## src/rtl/sipo_ctrl_pkg.sv

```systemverilog
// Shared types and helpers for the SIPO window sequencer.
// The state encoding is common to the top module and any checker that observes it.
package sipo_ctrl_pkg;

  typedef enum logic [1:0] {
    S_IDLE = 2'd0,
    S_FILL = 2'd1,
    S_RUN  = 2'd2
  } win_state_t;

  localparam int WIN_DEF = 5;

  // Counter width for a dimension, never narrower than one bit.
  function automatic int cnt_w(input int n);
    return (n > 1) ? $clog2(n) : 1;
  endfunction

endpackage

```

## src/rtl/pix_coord_cnt.sv

```systemverilog
// Column/row position counter for the pixel stream.
// Clear has priority over load-1, which has priority over a normal advance.
module pix_coord_cnt
  import sipo_ctrl_pkg::*;
#(
  parameter int IMG_W = 640,
  parameter int IMG_H = 480
) (
  input  logic                       clk,
  input  logic                       rst_n,
  input  logic                       en,
  input  logic                       clr,
  input  logic                       load1,
  output logic [cnt_w(IMG_W)-1:0]    col,
  output logic [cnt_w(IMG_H)-1:0]    row,
  output logic                       last_col,
  output logic                       last_row
);

  localparam int CW = cnt_w(IMG_W);
  localparam int RW = cnt_w(IMG_H);
  localparam logic [CW-1:0] LAST_COL = CW'(IMG_W - 1);
  localparam logic [RW-1:0] LAST_ROW = RW'(IMG_H - 1);

  logic [CW-1:0] col_r;
  logic [RW-1:0] row_r;

  // Position update: a load-1 marks the first pixel of a frame as already counted.
  always_ff @(posedge clk or negedge rst_n) begin
    if (!rst_n) begin
      col_r <= '0;
      row_r <= '0;
    end else if (clr) begin
      col_r <= '0;
      row_r <= '0;
    end else if (load1) begin
      col_r <= CW'(1);
      row_r <= '0;
    end else if (en) begin
      if (last_col) begin
        col_r <= '0;
        row_r <= row_r + RW'(1);
      end else begin
        col_r <= col_r + CW'(1);
        row_r <= row_r;
      end
    end else begin
      col_r <= col_r;
      row_r <= row_r;
    end
  end

  assign col      = col_r;
  assign row      = row_r;
  assign last_col = (col_r == LAST_COL);
  assign last_row = (row_r == LAST_ROW);

endmodule

```

## src/rtl/sipo_window_ctrl.sv

```systemverilog
// Sequencer for the left/right 5-tap SIPO windows: drives the shared shift enable,
// tracks pixel position and flags complete windows one cycle after their accepting edge.
module sipo_window_ctrl
  import sipo_ctrl_pkg::*;
#(
  parameter int IMG_W = 640,
  parameter int IMG_H = 480,
  parameter int WIN   = WIN_DEF
) (
  input  logic                       clk,
  input  logic                       rst_n,
  input  logic                       i_valid,
  input  logic                       i_sof,
  output logic                       o_ready,
  input  logic                       i_dn_ready,
  output logic                       o_shift_en,
  output logic                       o_win_valid,
  output logic [cnt_w(IMG_W)-1:0]    o_win_col,
  output logic [cnt_w(IMG_H)-1:0]    o_win_row,
  output logic                       o_eol,
  output logic                       o_eof,
  output logic                       o_err
);

  localparam int CW = cnt_w(IMG_W);
  localparam int RW = cnt_w(IMG_H);
  localparam logic [CW-1:0] FIRST_WIN_COL = CW'(WIN - 1);

  win_state_t    state_r;
  win_state_t    next_state_s;
  logic [CW-1:0] col_s;
  logic [RW-1:0] row_s;
  logic          last_col_s;
  logic          last_row_s;
  logic          accept_s;
  logic          shift_s;
  logic          restart_s;
  logic          advance_s;
  logic          fire_s;
  logic          frame_end_s;

  logic          win_valid_r;
  logic [CW-1:0] win_col_r;
  logic [RW-1:0] win_row_r;
  logic          eol_r;
  logic          eof_r;
  logic          err_r;

  assign o_ready    = (state_r == S_IDLE) ? 1'b1 : i_dn_ready;
  assign accept_s   = i_valid & o_ready;
  assign o_shift_en = accept_s & ((state_r != S_IDLE) | i_sof);
  assign shift_s    = o_shift_en;
  // An sof shift always starts a frame, whether from IDLE or as a restart.
  assign restart_s   = shift_s & i_sof;
  assign advance_s   = shift_s & ~i_sof;
  assign frame_end_s = advance_s & last_col_s & last_row_s;
  assign fire_s      = advance_s & ((state_r == S_RUN) |
                                    ((state_r == S_FILL) & (col_s == FIRST_WIN_COL)));

  pix_coord_cnt #(
    .IMG_W (IMG_W),
    .IMG_H (IMG_H)
  ) u_coord (
    .clk      (clk),
    .rst_n    (rst_n),
    .en       (advance_s),
    .clr      (frame_end_s),
    .load1    (restart_s),
    .col      (col_s),
    .row      (row_s),
    .last_col (last_col_s),
    .last_row (last_row_s)
  );

  // State register.
  always_ff @(posedge clk or negedge rst_n) begin
    if (!rst_n) begin
      state_r <= S_IDLE;
    end else begin
      state_r <= next_state_s;
    end
  end

  // Next-state logic; line wrap wins over the FILL->RUN transition when IMG_W == WIN.
  always_comb begin
    next_state_s = state_r;
    case (state_r)
      S_IDLE: begin
        if (shift_s) begin
          next_state_s = S_FILL;
        end else begin
          next_state_s = S_IDLE;
        end
      end
      S_FILL, S_RUN: begin
        if (restart_s) begin
          next_state_s = S_FILL;
        end else if (advance_s & last_col_s) begin
          next_state_s = last_row_s ? S_IDLE : S_FILL;
        end else if (advance_s & (state_r == S_FILL) & (col_s == FIRST_WIN_COL)) begin
          next_state_s = S_RUN;
        end else begin
          next_state_s = state_r;
        end
      end
      default: begin
        next_state_s = S_IDLE;
      end
    endcase
  end

  // Window flags and coordinates; coordinates hold between windows.
  always_ff @(posedge clk or negedge rst_n) begin
    if (!rst_n) begin
      win_valid_r <= 1'b0;
      win_col_r   <= '0;
      win_row_r   <= '0;
      eol_r       <= 1'b0;
      eof_r       <= 1'b0;
      err_r       <= 1'b0;
    end else begin
      win_valid_r <= fire_s;
      eol_r       <= fire_s & last_col_s;
      eof_r       <= fire_s & last_col_s & last_row_s;
      err_r       <= err_r | (restart_s & (state_r != S_IDLE));
      if (fire_s) begin
        win_col_r <= col_s;
        win_row_r <= row_s;
      end else begin
        win_col_r <= win_col_r;
        win_row_r <= win_row_r;
      end
    end
  end

  assign o_win_valid = win_valid_r;
  assign o_win_col   = win_col_r;
  assign o_win_row   = win_row_r;
  assign o_eol       = eol_r;
  assign o_eof       = eof_r;
  assign o_err       = err_r;

endmodule

```

## config.mk

```make
export PLATFORM = ihp-sg13g2
export DESIGN_NAME = sipo_window_ctrl
export DESIGN_NICKNAME = d
export VERILOG_FILES = /design/src/rtl/sipo_ctrl_pkg.sv /design/src/rtl/pix_coord_cnt.sv /design/src/rtl/sipo_window_ctrl.sv
export SDC_FILE = /design/constraint.sdc
export NUM_CORES = 1
export LEC_CHECK = 0
export CAP_MARGIN = 15
export CORE_MARGIN = 20
export CORE_UTILIZATION = 58
export CTS_CLUSTER_SIZE = 5
export DETAILED_ROUTE_END_ITERATION = 12
export DONT_BUFFER_PORTS = 1
export GPL_TIMING_DRIVEN = 0
export PLACE_DENSITY_LB_ADDON = 0.1
export SLEW_MARGIN = 20
export SYNTH_ARGS = -nofsm -noshare
export SYNTH_HDL_FRONTEND = slang
export SYNTH_SLANG_ARGS = --single-unit
```

## constraint.sdc

```tcl
create_clock -name clk -period 1.8 [get_ports clk]
set_input_delay 0.54 -clock clk [delete_from_list [all_inputs] [get_ports clk]]
set_output_delay 0.54 -clock clk [all_outputs]
set_load 0.02 [all_outputs]
```

# Yosys cells after proc, flatten, opt, wreduce, memory -nomap -nowiden
# Cells that the tools add are included.
[classes]
n_bitwise = 17
eq_ne = 6
reduce_logical = 6
mux = 15
n_addsub = 2
[ops]
columns = ["operator", "count"]
rows = [
  ["$mux 10", 4],
  ["$mux 9", 4],
  ["$and 1x1->1", 13],
  ["$add 10x1->10 const B", 1],
  ["$eq 10x10->1 const B", 1],
  ["$eq 10x3->1 const B", 1],
  ["$add 9x1->9 const B", 1],
  ["$eq 9x9->1 const B", 1],
  ["$mux 2", 3],
  ["$reduce_bool 3->1", 2],
  ["$ne 4x4->1 const B", 1],
  ["$pmux 2 s2", 1],
  ["$mux 1", 3],
  ["$or 1x1->1", 3],
  ["$eq 2x1->1 const B", 1],
  ["$eq 2x2->1 const B", 1],
  ["$logic_not 2->1", 1],
  ["$reduce_and 2->1", 1],
  ["$reduce_bool 2->1", 1],
  ["$reduce_or 2->1", 1],
  ["$not 1->1", 1],
]
[word_totals]
word_cells = 55
input_bits = 5
reg_bits = 44
output_inout_bits = 25

# Depth between registers and ports, before layout
# Gate-level depths: netlist of the first run.
[depth]
ltp_word = 11
mapped_depth = 7
depth_no_buf = 6

# Modules after synthesis
# Synthesis of the first run repeated with hierarchy kept, for this count alone.
[unflattened]
hier_cells = 190
area_unflattened_um2 = 3815.7
[modules_own_cells]
columns = ["module", "seq_area_each_um2", "area_per_inst_um2", "cells_each", "instances"]
rows = [
  ["sipo_window_ctrl", 1224.7, 2004.9, 83, 1],
  ["pix_coord_cnt", 930.8, 1810.8, 107, 1],
]

# Least setup slack after synthesis of the first run
# Ideal clock, no wire load.
[synth_timing]
path_type = "input-to-output"
start = "input port i_sof"
end = "output port o_shift_en"
t_arrival_ns = 1.014
path_stages = 4
path_buffers = 1
path_slack_ns = 0.246
required_ns = 1.260
cell_sequence = "buf_16 > mux2_1 > nand2_1 > inv_1"
[synth_via]
elab_chain_cells = 2
[synth_lines]
columns = ["element", "line", "rtl"]
rows = [
  ["from (decl)", "sipo_window_ctrl.sv:13", "input logic i_sof,"],
  ["$or 1x1->1", "sipo_window_ctrl.sv:51", "assign o_shift_en = accept_s & ((state_r != S_IDLE) | i_sof);"],
  ["$and 1x1->1", "sipo_window_ctrl.sv:51", ""],
  ["to (decl)", "sipo_window_ctrl.sv:16", "output logic o_shift_en,"],
]
# Every way passes these cells.

# Worst setup path in the final report of the first run
# Same ends and word-level chain as after synthesis.

==> impl_metrics.toml, run 1 <==
[run_status]
outcome = "completed"

[global_routing]
grt_pass1_vias = 1497
grt_overflow_total = 0
grt_first_pass_wirelength_um = 9470
global_route.usage.total_pct = 5.91
grt_max_degree = 45
antenna_found_initial = 0

[yosys]
synth-seq-cells = 44
postSynthCellCount = 201
synth.cell_area_mm2 = 0.00388
yosys-mux-area-fraction_pct = 11.2
ys.warnings.count = 1
netlist_cell_types = 31
synth-compound-area-share_pct = 6.46
yosys-top-cells-area = "sg13g2_dfrbpq_1 (56%), sg13g2_mux2_1 (11%), sg13g2_nor2_1 (3.7%), sg13g2_nand2_1 (2.6%), sg13g2_and2_1 (2.1%)"
yosys.area.top_type = "sg13g2_dfrbpq_1"
synth_nets = 206
synth-simple-area-share_pct = 19.8
synth.yosys.seq_area_share_pct = 55.6
synth_largest_type_area_fraction_pct = 55.6
synth_area_per_cell_um2 = 19.3
synth_comb_area_leader = "simple AND/OR/NAND/NOR gates"
synth_xor_xnor_area_share_pct = 2.62
ys_dominant_reg_cell = "sg13g2_dfrbpq_1"

[sta]
grt_setup_unrepaired = "false"
slew_headroom_pct = 90.7
finalClockSkew_ns = 0.00389
achievable-frequency_mhz = 576
timing.final.crit_period_ns = 1.74
timing.final.crit_share_pct = 96.5
final.setup.tns_ns = 0
timing_max_transition_violations_final = 0
fanout_violations = 0
worstMarginPinSlew_ns = 0.233
setup_viol = 0
report.final.hold_viol_count = 0

[clock_tree]
later_pin_clock_latency_in_the_skew_report_ns = 0.23
clk_transition_reported_paths_ns = 0.04
cts.repair_timing.setup_buffer_count = 0
cts_buffer_depth = 2
clock_tree.root_cell = "sg13g2_buf_4"
hold_fix_buffers_at_cts = 0
tritoncts = "built"
h-tree-depth = 3
cts_inserted_buffers = 9
cts.sink_count = 44

[power_and_ir_drop]
fraction_of_power_spent_switching_nets_pct = 19.1
total_power_mw = 2.16
cell_internal_pwr_mw = 1.75
total_leakage_power_nw = 149
clockPowerShare_pct = 18.6
switching_power_mw = 0.413
cellPowerDensity_mw_per_mm2 = 531
seq_power_share_pct = 72.6
peakVddDrop_mv = 2.97
combinationalPowerShare_pct = 8.9

[die]
well_tap_count = 0
chipWidth_um = 122
initial_core_util_pct = 63.2
ioPinCount = 30
rows = 20
chipHeight_um = 122
die_area_mm2 = 0.0148
floorplan.core_area_mm2 = 0.00613

[final_layout]
n_fill_cell = 294
mostFrequentLayoutCell = "sg13g2_dfrbpq_1"
regArea_mm2 = 0.00216
multiInputGateArea_mm2 = 0.00156
n_antenna_cell = 0
most-common-layout-cells = "sg13g2_dfrbpq_1 (44), sg13g2_mux2_1 (23), sg13g2_nor2_1 (20)"
drive_gt1_share_pct = 9.17
area.growth.synth_to_final_pct = 4.87
fin_cells = 218
final_nets = 221

[drt]
dr_wl_metal4_um = 150
drt_iter0_markers = 108
first_pass_iters = 4
final_antenna_net_count = 0
routedLengthmetal2_um = 2860
vias = 1446
metal3_length_um = 2890
via_per_inst = 6.63
route.detailed.drc = 0
routed_wl_um = 5900
routedWlPerCell_um = 27.1

[placed_design]
port_buffers = 0
post-place-cells = 205
hpwl_um = 4260
gp_routability_congestion = 0.496

[job]
drv_cap = 0

[setup_path]
worst_ep_required_time_ns = 1.26
start_kind = "input pin"
worst-path-max-fanout = 8
worstSetupEndpointType = "primary output"
critical_path.reg2reg.startpoint = "u_coord.col[2]$_DFFE_PN0P_"
critPathKind = "input pin to primary output"
ff2ff_setup_slack_ns = 0.37
r2r_worst_path_depth = 7
critical_path.reg2reg.endpoint = "o_win_row[4]$_DFFE_PN0P_"
worst_ep_arrival_time_ns = 1.20

[min_path]
hold_depth = 2
min_from = "u_coord.row[4]$_DFFE_PN0P_"
path_class_of_the_lowest_slack_min_delay_path = "register to register"
hold-path-endpoint = "u_coord.row[4]$_DFFE_PN0P_"
final cells by class:
class / instances / area share [%]
inverters: 12 / 1.65
clock inverters: 4 / 0.536
clock buffers: 9 / 3.21
plain buffers: 7 / 2.50
multi-input cells: 138 / 38.3
repair buffers: 4 / 0.714
flip-flops and latches: 44 / 53.0
flip-flops by register name, summed over array words and instances (netlist names):
register and flops:
o_win_row 9, u_coord.row 9, u_coord.col 10, o_eol 1
o_eof 1, o_win_col 10, o_err 1, state_r 2
o_win_valid 1
worst max path at each step:
stage | from | end | slack, ns | cells past startpoint
after floorplan | i_sof | o_shift_en | 0.25 | 4
after global placement | i_sof | o_shift_en | 0.13 | 4
after detailed placement | i_sof | o_shift_en | -0.09 | 5
after CTS | i_sof | o_shift_en | 0.05 | 5
after global routing | i_sof | o_shift_en | 0.01 | 5
final | i_sof | o_shift_en | 0.06 | 5
cells by family (layout without fill, tap and decap cells):
family / after synthesis / count (layout)
simple gates: 83 / 83
flops: 44 / 44
compound gates: 24 / 24
mux: 24 / 24
buf+inv: 19 / 36
xor+xnor: 7 / 7
power groups by stage:
stage          Combinational [mW]  Clock, mW  Sequential, mW
2_1_floorplan               0.158          0            1.56
3_3_place_gp                0.177          0            1.58
3_5_place_dp                0.187          0            1.59
4_1_cts                     0.189      0.410            1.57
5_1_grt                     0.212      0.454            1.58
6_report                    0.191      0.401            1.57
worst max-delay path, stage by stage:
cell and delay [ns]:
sg13g2_buf_16 0.05, sg13g2_buf_1 0.16, sg13g2_mux2_2 0.18, sg13g2_nand2_2 0.14, sg13g2_inv_2 0.13
per-stage QoR:
stage	worst slack, ns	area (µm²)	hold WS (ns)	util [%]
after global routing	0.0108	4060	0.345	66.3
after CTS	0.0506	4060	0.326	66.2
final	0.0625	4060	0.329	66.3
after detailed placement	-0.0929	3900	0.310	63.7
after floorplan	0.246	3880	0.285	-
after global placement	0.129	3880	0.305	63.2
what timing repair did:
| action | 4_1_cts | 5_1_grt |
|---|---|---|
| resized for setup | 2 | 1 |
| setup endpoints to repair | 1 | 1 |
| pin swaps | 0 | 0 |
synth_stat cells, types with 3 or more instances:
cell             number
sg13g2_dfrbpq_1      44
sg13g2_mux2_1        24
sg13g2_nor2_1        20
sg13g2_nand2_1       14
sg13g2_inv_1         12
sg13g2_and2_1         9
sg13g2_o21ai_1        9
sg13g2_a21oi_1        8
sg13g2_nor3_1         7
sg13g2_nand3_1        6
sg13g2_nand4_1        5
sg13g2_nor4_1         4
sg13g2_xnor2_1        4
sg13g2_a21o_1         3
sg13g2_and4_1         3
sg13g2_buf_2          3
sg13g2_nor2b_1        3
sg13g2_xor2_1         3
layer usage:
metal	vias to the layer above	share of wire [%]	track usage (%)
Metal3	20	49	9.93
Metal1	764	-	-
Metal2	662	49	14.0
Metal4	0	2.5	0.163
Metal5	-	0	0
No activity file was read; power rests on OpenSTA's default activity.
==> inputs of run 2 (changes only) <==
--- a/config.mk
+++ b/config.mk
@@ -16,4 +16,5 @@
 export SLEW_MARGIN = 20
 export SYNTH_ARGS = -nofsm -noshare
 export SYNTH_HDL_FRONTEND = slang
+export SYNTH_HIERARCHICAL = 1
 export SYNTH_SLANG_ARGS = --single-unit
==> run 2 against run 1 <==
Total power decreased by 8.6%; combinational power decreased by 43%; non-clock buffer count increased by 8; hold slack got worse by 0.0013 ns; wire length increased by 4.7%; clock-buffer cell count unchanged; largest power group unchanged.
==> impl_metrics.toml, run 2 <==
[sta]
worstMarginPinSlew_ns = 0.428
fanout_violations = 0
final.setup.tns_ns = 0
timing.final.crit_period_ns = 1.68
timing.final.crit_share_pct = 93.4
slew_headroom_pct = 82.9
achievable-frequency_mhz = 595
finalClockSkew_ns = 0.00490
timing_max_transition_violations_final = 0
setup_viol = 0
final.hold.worst_slack_ns = 0.328
report.final.hold_viol_count = 0

[final_layout]
drive_gt1_share_pct = 13.9
area.growth.synth_to_final_pct = 8.27
mostFrequentLayoutCell = "sg13g2_dfrbpq_1"
final_nets = 219
most-common-layout-cells = "sg13g2_dfrbpq_1 (42), sg13g2_mux2_1 (20), sg13g2_buf_1 (14)"
n_antenna_cell = 0

[global_routing]
antenna_found_initial = 0
grt_first_pass_wirelength_um = 9540
global_route.usage.total_pct = 6.00
grt_overflow_total = 0
grt_pass1_vias = 1473
grt_max_degree = 45

[drt]
vias = 1526
drt_iter0_markers = 127
first_pass_iters = 4
route.detailed.drc = 0
routed_wl_um = 6170
routedLengthmetal2_um = 3400
final_antenna_net_count = 0
metal3_length_um = 2550
routedWlPerCell_um = 28.6
dr_wl_metal4_um = 215
via_per_inst = 7.06

[setup_path]
worstSetupEndpointType = "register"
worst_ep_arrival_time_ns = 1.79
worst_ep_required_time_ns = 1.91
critPathKind = "input pin to register"
start_kind = "input pin"
worst-path-max-fanout = 8

[die]
die_area_mm2 = 0.0147
initial_core_util_pct = 62.6
rows = 20
floorplan.core_area_mm2 = 0.00610
chipHeight_um = 121
chipWidth_um = 121
well_tap_count = 0
ioPinCount = 30

[power_and_ir_drop]
total_leakage_power_nw = 144
cellPowerDensity_mw_per_mm2 = 478
peakVddDrop_mv = 3.40

[clock_tree]
tritoncts = "built"
cts.sink_count = 44
clk_transition_reported_paths_ns = 0.04
later_pin_clock_latency_in_the_skew_report_ns = 0.23
cts_buffer_depth = 2
cts_inserted_buffers = 9
h-tree-depth = 3
clock_tree.root_cell = "sg13g2_buf_4"
hold_fix_buffers_at_cts = 0

[yosys]
synth-seq-cells = 44
postSynthCellCount = 190
synth_largest_type_area_fraction_pct = 56.5
ys_dominant_reg_cell = "sg13g2_dfrbpq_1"
synth.yosys.seq_area_share_pct = 56.5
yosys-top-cells-area = "sg13g2_dfrbpq_1 (56%), sg13g2_mux2_1 (9.5%), sg13g2_o21ai_1 (3.1%), sg13g2_a21oi_1 (2.9%), sg13g2_nor2_1 (2.5%)"
netlist_cell_types = 29
ys.warnings.count = 4
synth_area_per_cell_um2 = 20.1
synth_nets = 195
synth.cell_area_mm2 = 0.00382
yosys.cell_count.top_type = "sg13g2_dfrbpq_1"
yosys-top-cells-count = "sg13g2_dfrbpq_1 (44), sg13g2_mux2_1 (20), sg13g2_nor2_1 (13), sg13g2_o21ai_1 (13), sg13g2_a21oi_1 (12)"
yosys.area.top_type = "sg13g2_dfrbpq_1"

[run_status]
outcome = "completed"

[placed_design]
port_buffers = 0
gp_routability_congestion = 0.488
hpwl_um = 4280

[min_path]
path_class_of_the_lowest_slack_min_delay_path = "register to register"

[job]
drv_cap = 0
## run 2: layer usage
metal   share of wire (%)  track usage (%)
Metal5                  0                0
Metal4                3.5                0
Metal3                 41             8.77
Metal2                 55             16.2
## run 2: power breakdown
group / switching [mW] / internal [mW]
logic: 0.0445 / 0.0640
clock network: 0.218 / 0.190
registers: 0.0647 / 1.39
total: 0.327 / 1.65
## run 2: worst paths after layout
check,end,depth (start not counted),start,slack (ns)
worst max-delay path,u_coord/row[3]$_DFFE_PN0P_,8,i_sof,0.12
max in group asynchronous,o_win_row[5]$_DFFE_PN0P_,0,rst_n,1.36
worst max register to register,u_coord/col[4]$_DFFE_PN0P_,11,u_coord/row[0]$_DFFE_PN0P_,0.14
worst min-delay path,u_coord/row[2]$_DFFE_PN0P_,2,u_coord/row[2]$_DFFE_PN0P_,0.33
min in group asynchronous,o_win_col[5]$_DFFE_PN0P_,0,rst_n,0.41
worst min register to register,u_coord/row[2]$_DFFE_PN0P_,2,u_coord/row[2]$_DFFE_PN0P_,0.33
## run 2: what timing repair did
action	CTS	global route
pin swaps	2	4
gates resized for setup	7	7
gates cloned	0	0
setup buffers	2	7
setup endpoints to repair	17	16
## run 2: worst max-delay path, cell delays in order
cell             delay (ns)
sg13g2_nand3b_1        0.21
sg13g2_nor2_2          0.20
sg13g2_nand2b_1        0.11
sg13g2_or4_2           0.25
sg13g2_buf_8           0.10
sg13g2_buf_1           0.14
sg13g2_or3_1           0.16
sg13g2_a21oi_1         0.07
## run 2: layout make-up
class | instances | area [µm²]
plain buffers | 5 | 85.3
multi-input cells | 133 | 1570
clock buffers | 9 | 131
inverters | 7 | 38.1
fillers | 285 | 1970
repair buffers | 14 | 125
clock inverters | 4 | 21.8
flip-flops and latches | 44 | 2160
## run 2: through the flow
| step | utilization, % | power (mW) | setup WS [ns] | cells | cell area (µm²) |
|---|---|---|---|---|---|
| detailed placement | 63.2 | 1.58 | -0.368 | 195 | 3850 |
| floorplan | - | 1.55 | 0.161 | 190 | 3820 |
| CTS | 66.5 | 1.98 | 0.000231 | 210 | 4060 |
| finish | 67.8 | 1.97 | 0.119 | 216 | 4130 |
| global route | 67.8 | 2.04 | -0.0149 | 216 | 4130 |
| global placement | 62.6 | 1.57 | -0.164 | 190 | 3820 |
## run 2: cells by family after synthesis
kind of cell / count (synthesis) / synth area share, %
simple gates: 75 / 19.4
xor+xnor: 9 / 3.42
compound gates: 27 / 6.66
buf+inv: 13 / 3.42
flops: 44 / 56.5
mux: 22 / 10.6
==> inputs of run 3 (changes only) <==
--- a/config.mk
+++ b/config.mk
@@ -6,6 +6,7 @@
 export NUM_CORES = 1
 export LEC_CHECK = 0
 export CAP_MARGIN = 15
+export CORE_ASPECT_RATIO = 0.75
 export CORE_MARGIN = 20
 export CORE_UTILIZATION = 58
 export CTS_CLUSTER_SIZE = 5
==> run 3 against run 2 <==
Combinational power about the same; final cell count down 1.4%; first-iteration DRC count down 20%; hold slack worse by 0.0014 ns; critical path depth unchanged; wire length up 3.5%; die area up 0.46%; utilization up 0.85 points; highest routed layer unchanged.
==> impl_metrics.toml, run 3 (synthesized netlist as in run 2, its figures left out) <==
[final_layout]
mostFrequentLayoutCell = "sg13g2_dfrbpq_1"
fin_cells = 213
area.growth.synth_to_final_pct = 7.61
n_fill_cell = 291
most-common-layout-cells = "sg13g2_dfrbpq_1 (41), sg13g2_mux2_1 (20), sg13g2_o21ai_1 (13)"
final_nets = 216
n_antenna_cell = 0
drive_gt1_share_pct = 15.0

[sta]
finalClockSkew_ns = 0.00631
timing_max_transition_violations_final = 0
worstMarginPinSlew_ns = 0.273
setup_viol = 0
timing.final.crit_share_pct = 96.7
final.setup.worst_slack_ns = 0.0602
achievable-frequency_mhz = 575
fanout_violations = 0
final.setup.tns_ns = 0
slew_headroom_pct = 89.1
report.final.hold_viol_count = 0
timing.final.crit_period_ns = 1.74

[drt]
routed_wl_um = 6390
route.detailed.drc = 0
final_antenna_net_count = 0
vias = 1516
via_per_inst = 7.12
drt_iter0_markers = 101
routedWlPerCell_um = 30.0
first_pass_iters = 4

[setup_path]
critical_path.reg2reg.startpoint = "u_coord/col[5]$_DFFE_PN0P_"
start_kind = "input pin"
worst-path-max-fanout = 8
ff2ff_setup_slack_ns = 0.10
worst_ep_arrival_time_ns = 1.84
slowest_delay_ns = 0.27
worst_ep_required_time_ns = 1.91
critPathKind = "input pin to register"
crit_path_top_delay_cell = "sg13g2_or4_2"
crit_start = "i_sof"
critical_path.reg2reg.endpoint = "u_coord/row[7]$_DFFE_PN0P_"
worstSetupEndpointType = "register"
worstPathCellList = "nand3b_1, nor2_2, nand2b_1, or4_2, buf_8, buf_1, or3_1, a21oi_1"
worst_setup_path_endpoint = "u_coord/row[3]$_DFFE_PN0P_"
r2r_worst_path_depth = 11

[die]
well_tap_count = 0
rows = 17
ioPinCount = 30
initial_core_util_pct = 63.8
die_area_mm2 = 0.0147
floorplan.core_area_mm2 = 0.00598
chipWidth_um = 134
chipHeight_um = 110

[clock_tree]
later_pin_clock_latency_in_the_skew_report_ns = 0.23
cts.sink_count = 44
tritoncts = "built"
cts_buffer_depth = 2
clk_transition_reported_paths_ns = 0.04
cts_inserted_buffers = 9
hold_fix_buffers_at_cts = 0
clock_tree.root_cell = "sg13g2_buf_4"
h-tree-depth = 3

[placed_design]
preCtsSetupSlack_ns = -0.350
gp_routability_congestion = 0.485
port_buffers = 0
post-place-cells = 195
hpwl_um = 4490

[job]
drv_cap = 0

[power_and_ir_drop]
peakVddDrop_mv = 4.72
total_leakage_power_nw = 136
total_power_mw = 1.97
cellPowerDensity_mw_per_mm2 = 479

[min_path]
hold_depth = 2
path_class_of_the_lowest_slack_min_delay_path = "register to register"

[global_routing]
groute.layer.metal4.usage_pct = 0
global_route.usage.total_pct = 6.11
antenna_found_initial = 0
grt_first_pass_wirelength_um = 9890
globalRoutemetal3Util_pct = 10.2
layer_with_the_highest_usage = "Metal2"
grt_use_metal2_pct = 14.8
grt_pass1_vias = 1512
grt_max_degree = 45
grt_overflow_total = 0

[run_status]
outcome = "completed"
==> run 3: changes by cell type in the layout (fill, tap and decap cells not counted) <==
cell             delta
sg13g2_buf_1        -4
sg13g2_buf_2        +2
sg13g2_buf_8        -1
sg13g2_dfrbpq_1     -1
sg13g2_dfrbpq_2     +1
sg13g2_nand2_1      +1
sg13g2_nand2_2      -1
sg13g2_nor4_1       -1
sg13g2_nor4_2       +1
==> run 3: what timing repair did <==
item	in CTS	in global routing
pin swaps	2	3
endpoints found under the setup margin	17	12
setup buffers	2	4
resized for setup	6	7
==> run 3: stage by stage <==
stage	cell area, µm²	util (%)	hold slack [ns]
2_1_floorplan	3820	-	0.291
3_3_place_gp	3820	63.8	0.310
3_5_place_dp	3850	64.4	0.314
4_1_cts	4040	67.6	0.327
5_1_grt	4110	68.6	0.351
6_report	4110	68.6	0.326
==> run 3: worst min path at each step <==
stage                                     from                         end  slack (ns)
finish              u_coord/row[8]$_DFFE_PN0P_  u_coord/row[8]$_DFFE_PN0P_        0.33
CTS                 u_coord/row[8]$_DFFE_PN0P_  u_coord/row[8]$_DFFE_PN0P_        0.33
global route        u_coord/row[8]$_DFFE_PN0P_    o_win_row[8]$_DFFE_PN0P_        0.35
detailed placement  u_coord/row[8]$_DFFE_PN0P_  u_coord/row[8]$_DFFE_PN0P_        0.31
floorplan           u_coord/row[8]$_DFFE_PN0P_  u_coord/row[8]$_DFFE_PN0P_        0.29
global placement    u_coord/row[8]$_DFFE_PN0P_  u_coord/row[8]$_DFFE_PN0P_        0.31
==> run 3: per-layer routing <==
layer	vias up	wire length (µm)
Metal5	-	0
Metal4	0	280
Metal3	58	2950
Metal2	703	3160
Metal1	755	-
==> run 3: worst max-delay path, delay by kind of cell <==
family / cells / cell delay [ns]
and+or+nand+nor: 5 / 0.97
buffers and inverters: 2 / 0.25
AOI/OAI and AO/OA: 1 / 0.07
==> run 3: cell type report <==
type	count	area, µm²	share of cell area [%]
plain buffers	5	85.3	2.08
clock buffers	9	131	3.18
clock inverters	4	21.8	0.530
inverters	7	38.1	0.928
multi-input cells	133	1580	38.4
flip-flops and latches	44	2160	52.6
repair buffers	11	90.7	2.21
==> run 3: power breakdown <==
| part | switching, mW | total, mW | internal [mW] |
|---|---|---|---|
| Clock | 0.209 | 0.399 | 0.190 |
| Combinational | 0.0457 | 0.109 | 0.0633 |
| Sequential | 0.0650 | 1.46 | 1.39 |
| Total | 0.319 | 1.97 | 1.65 |
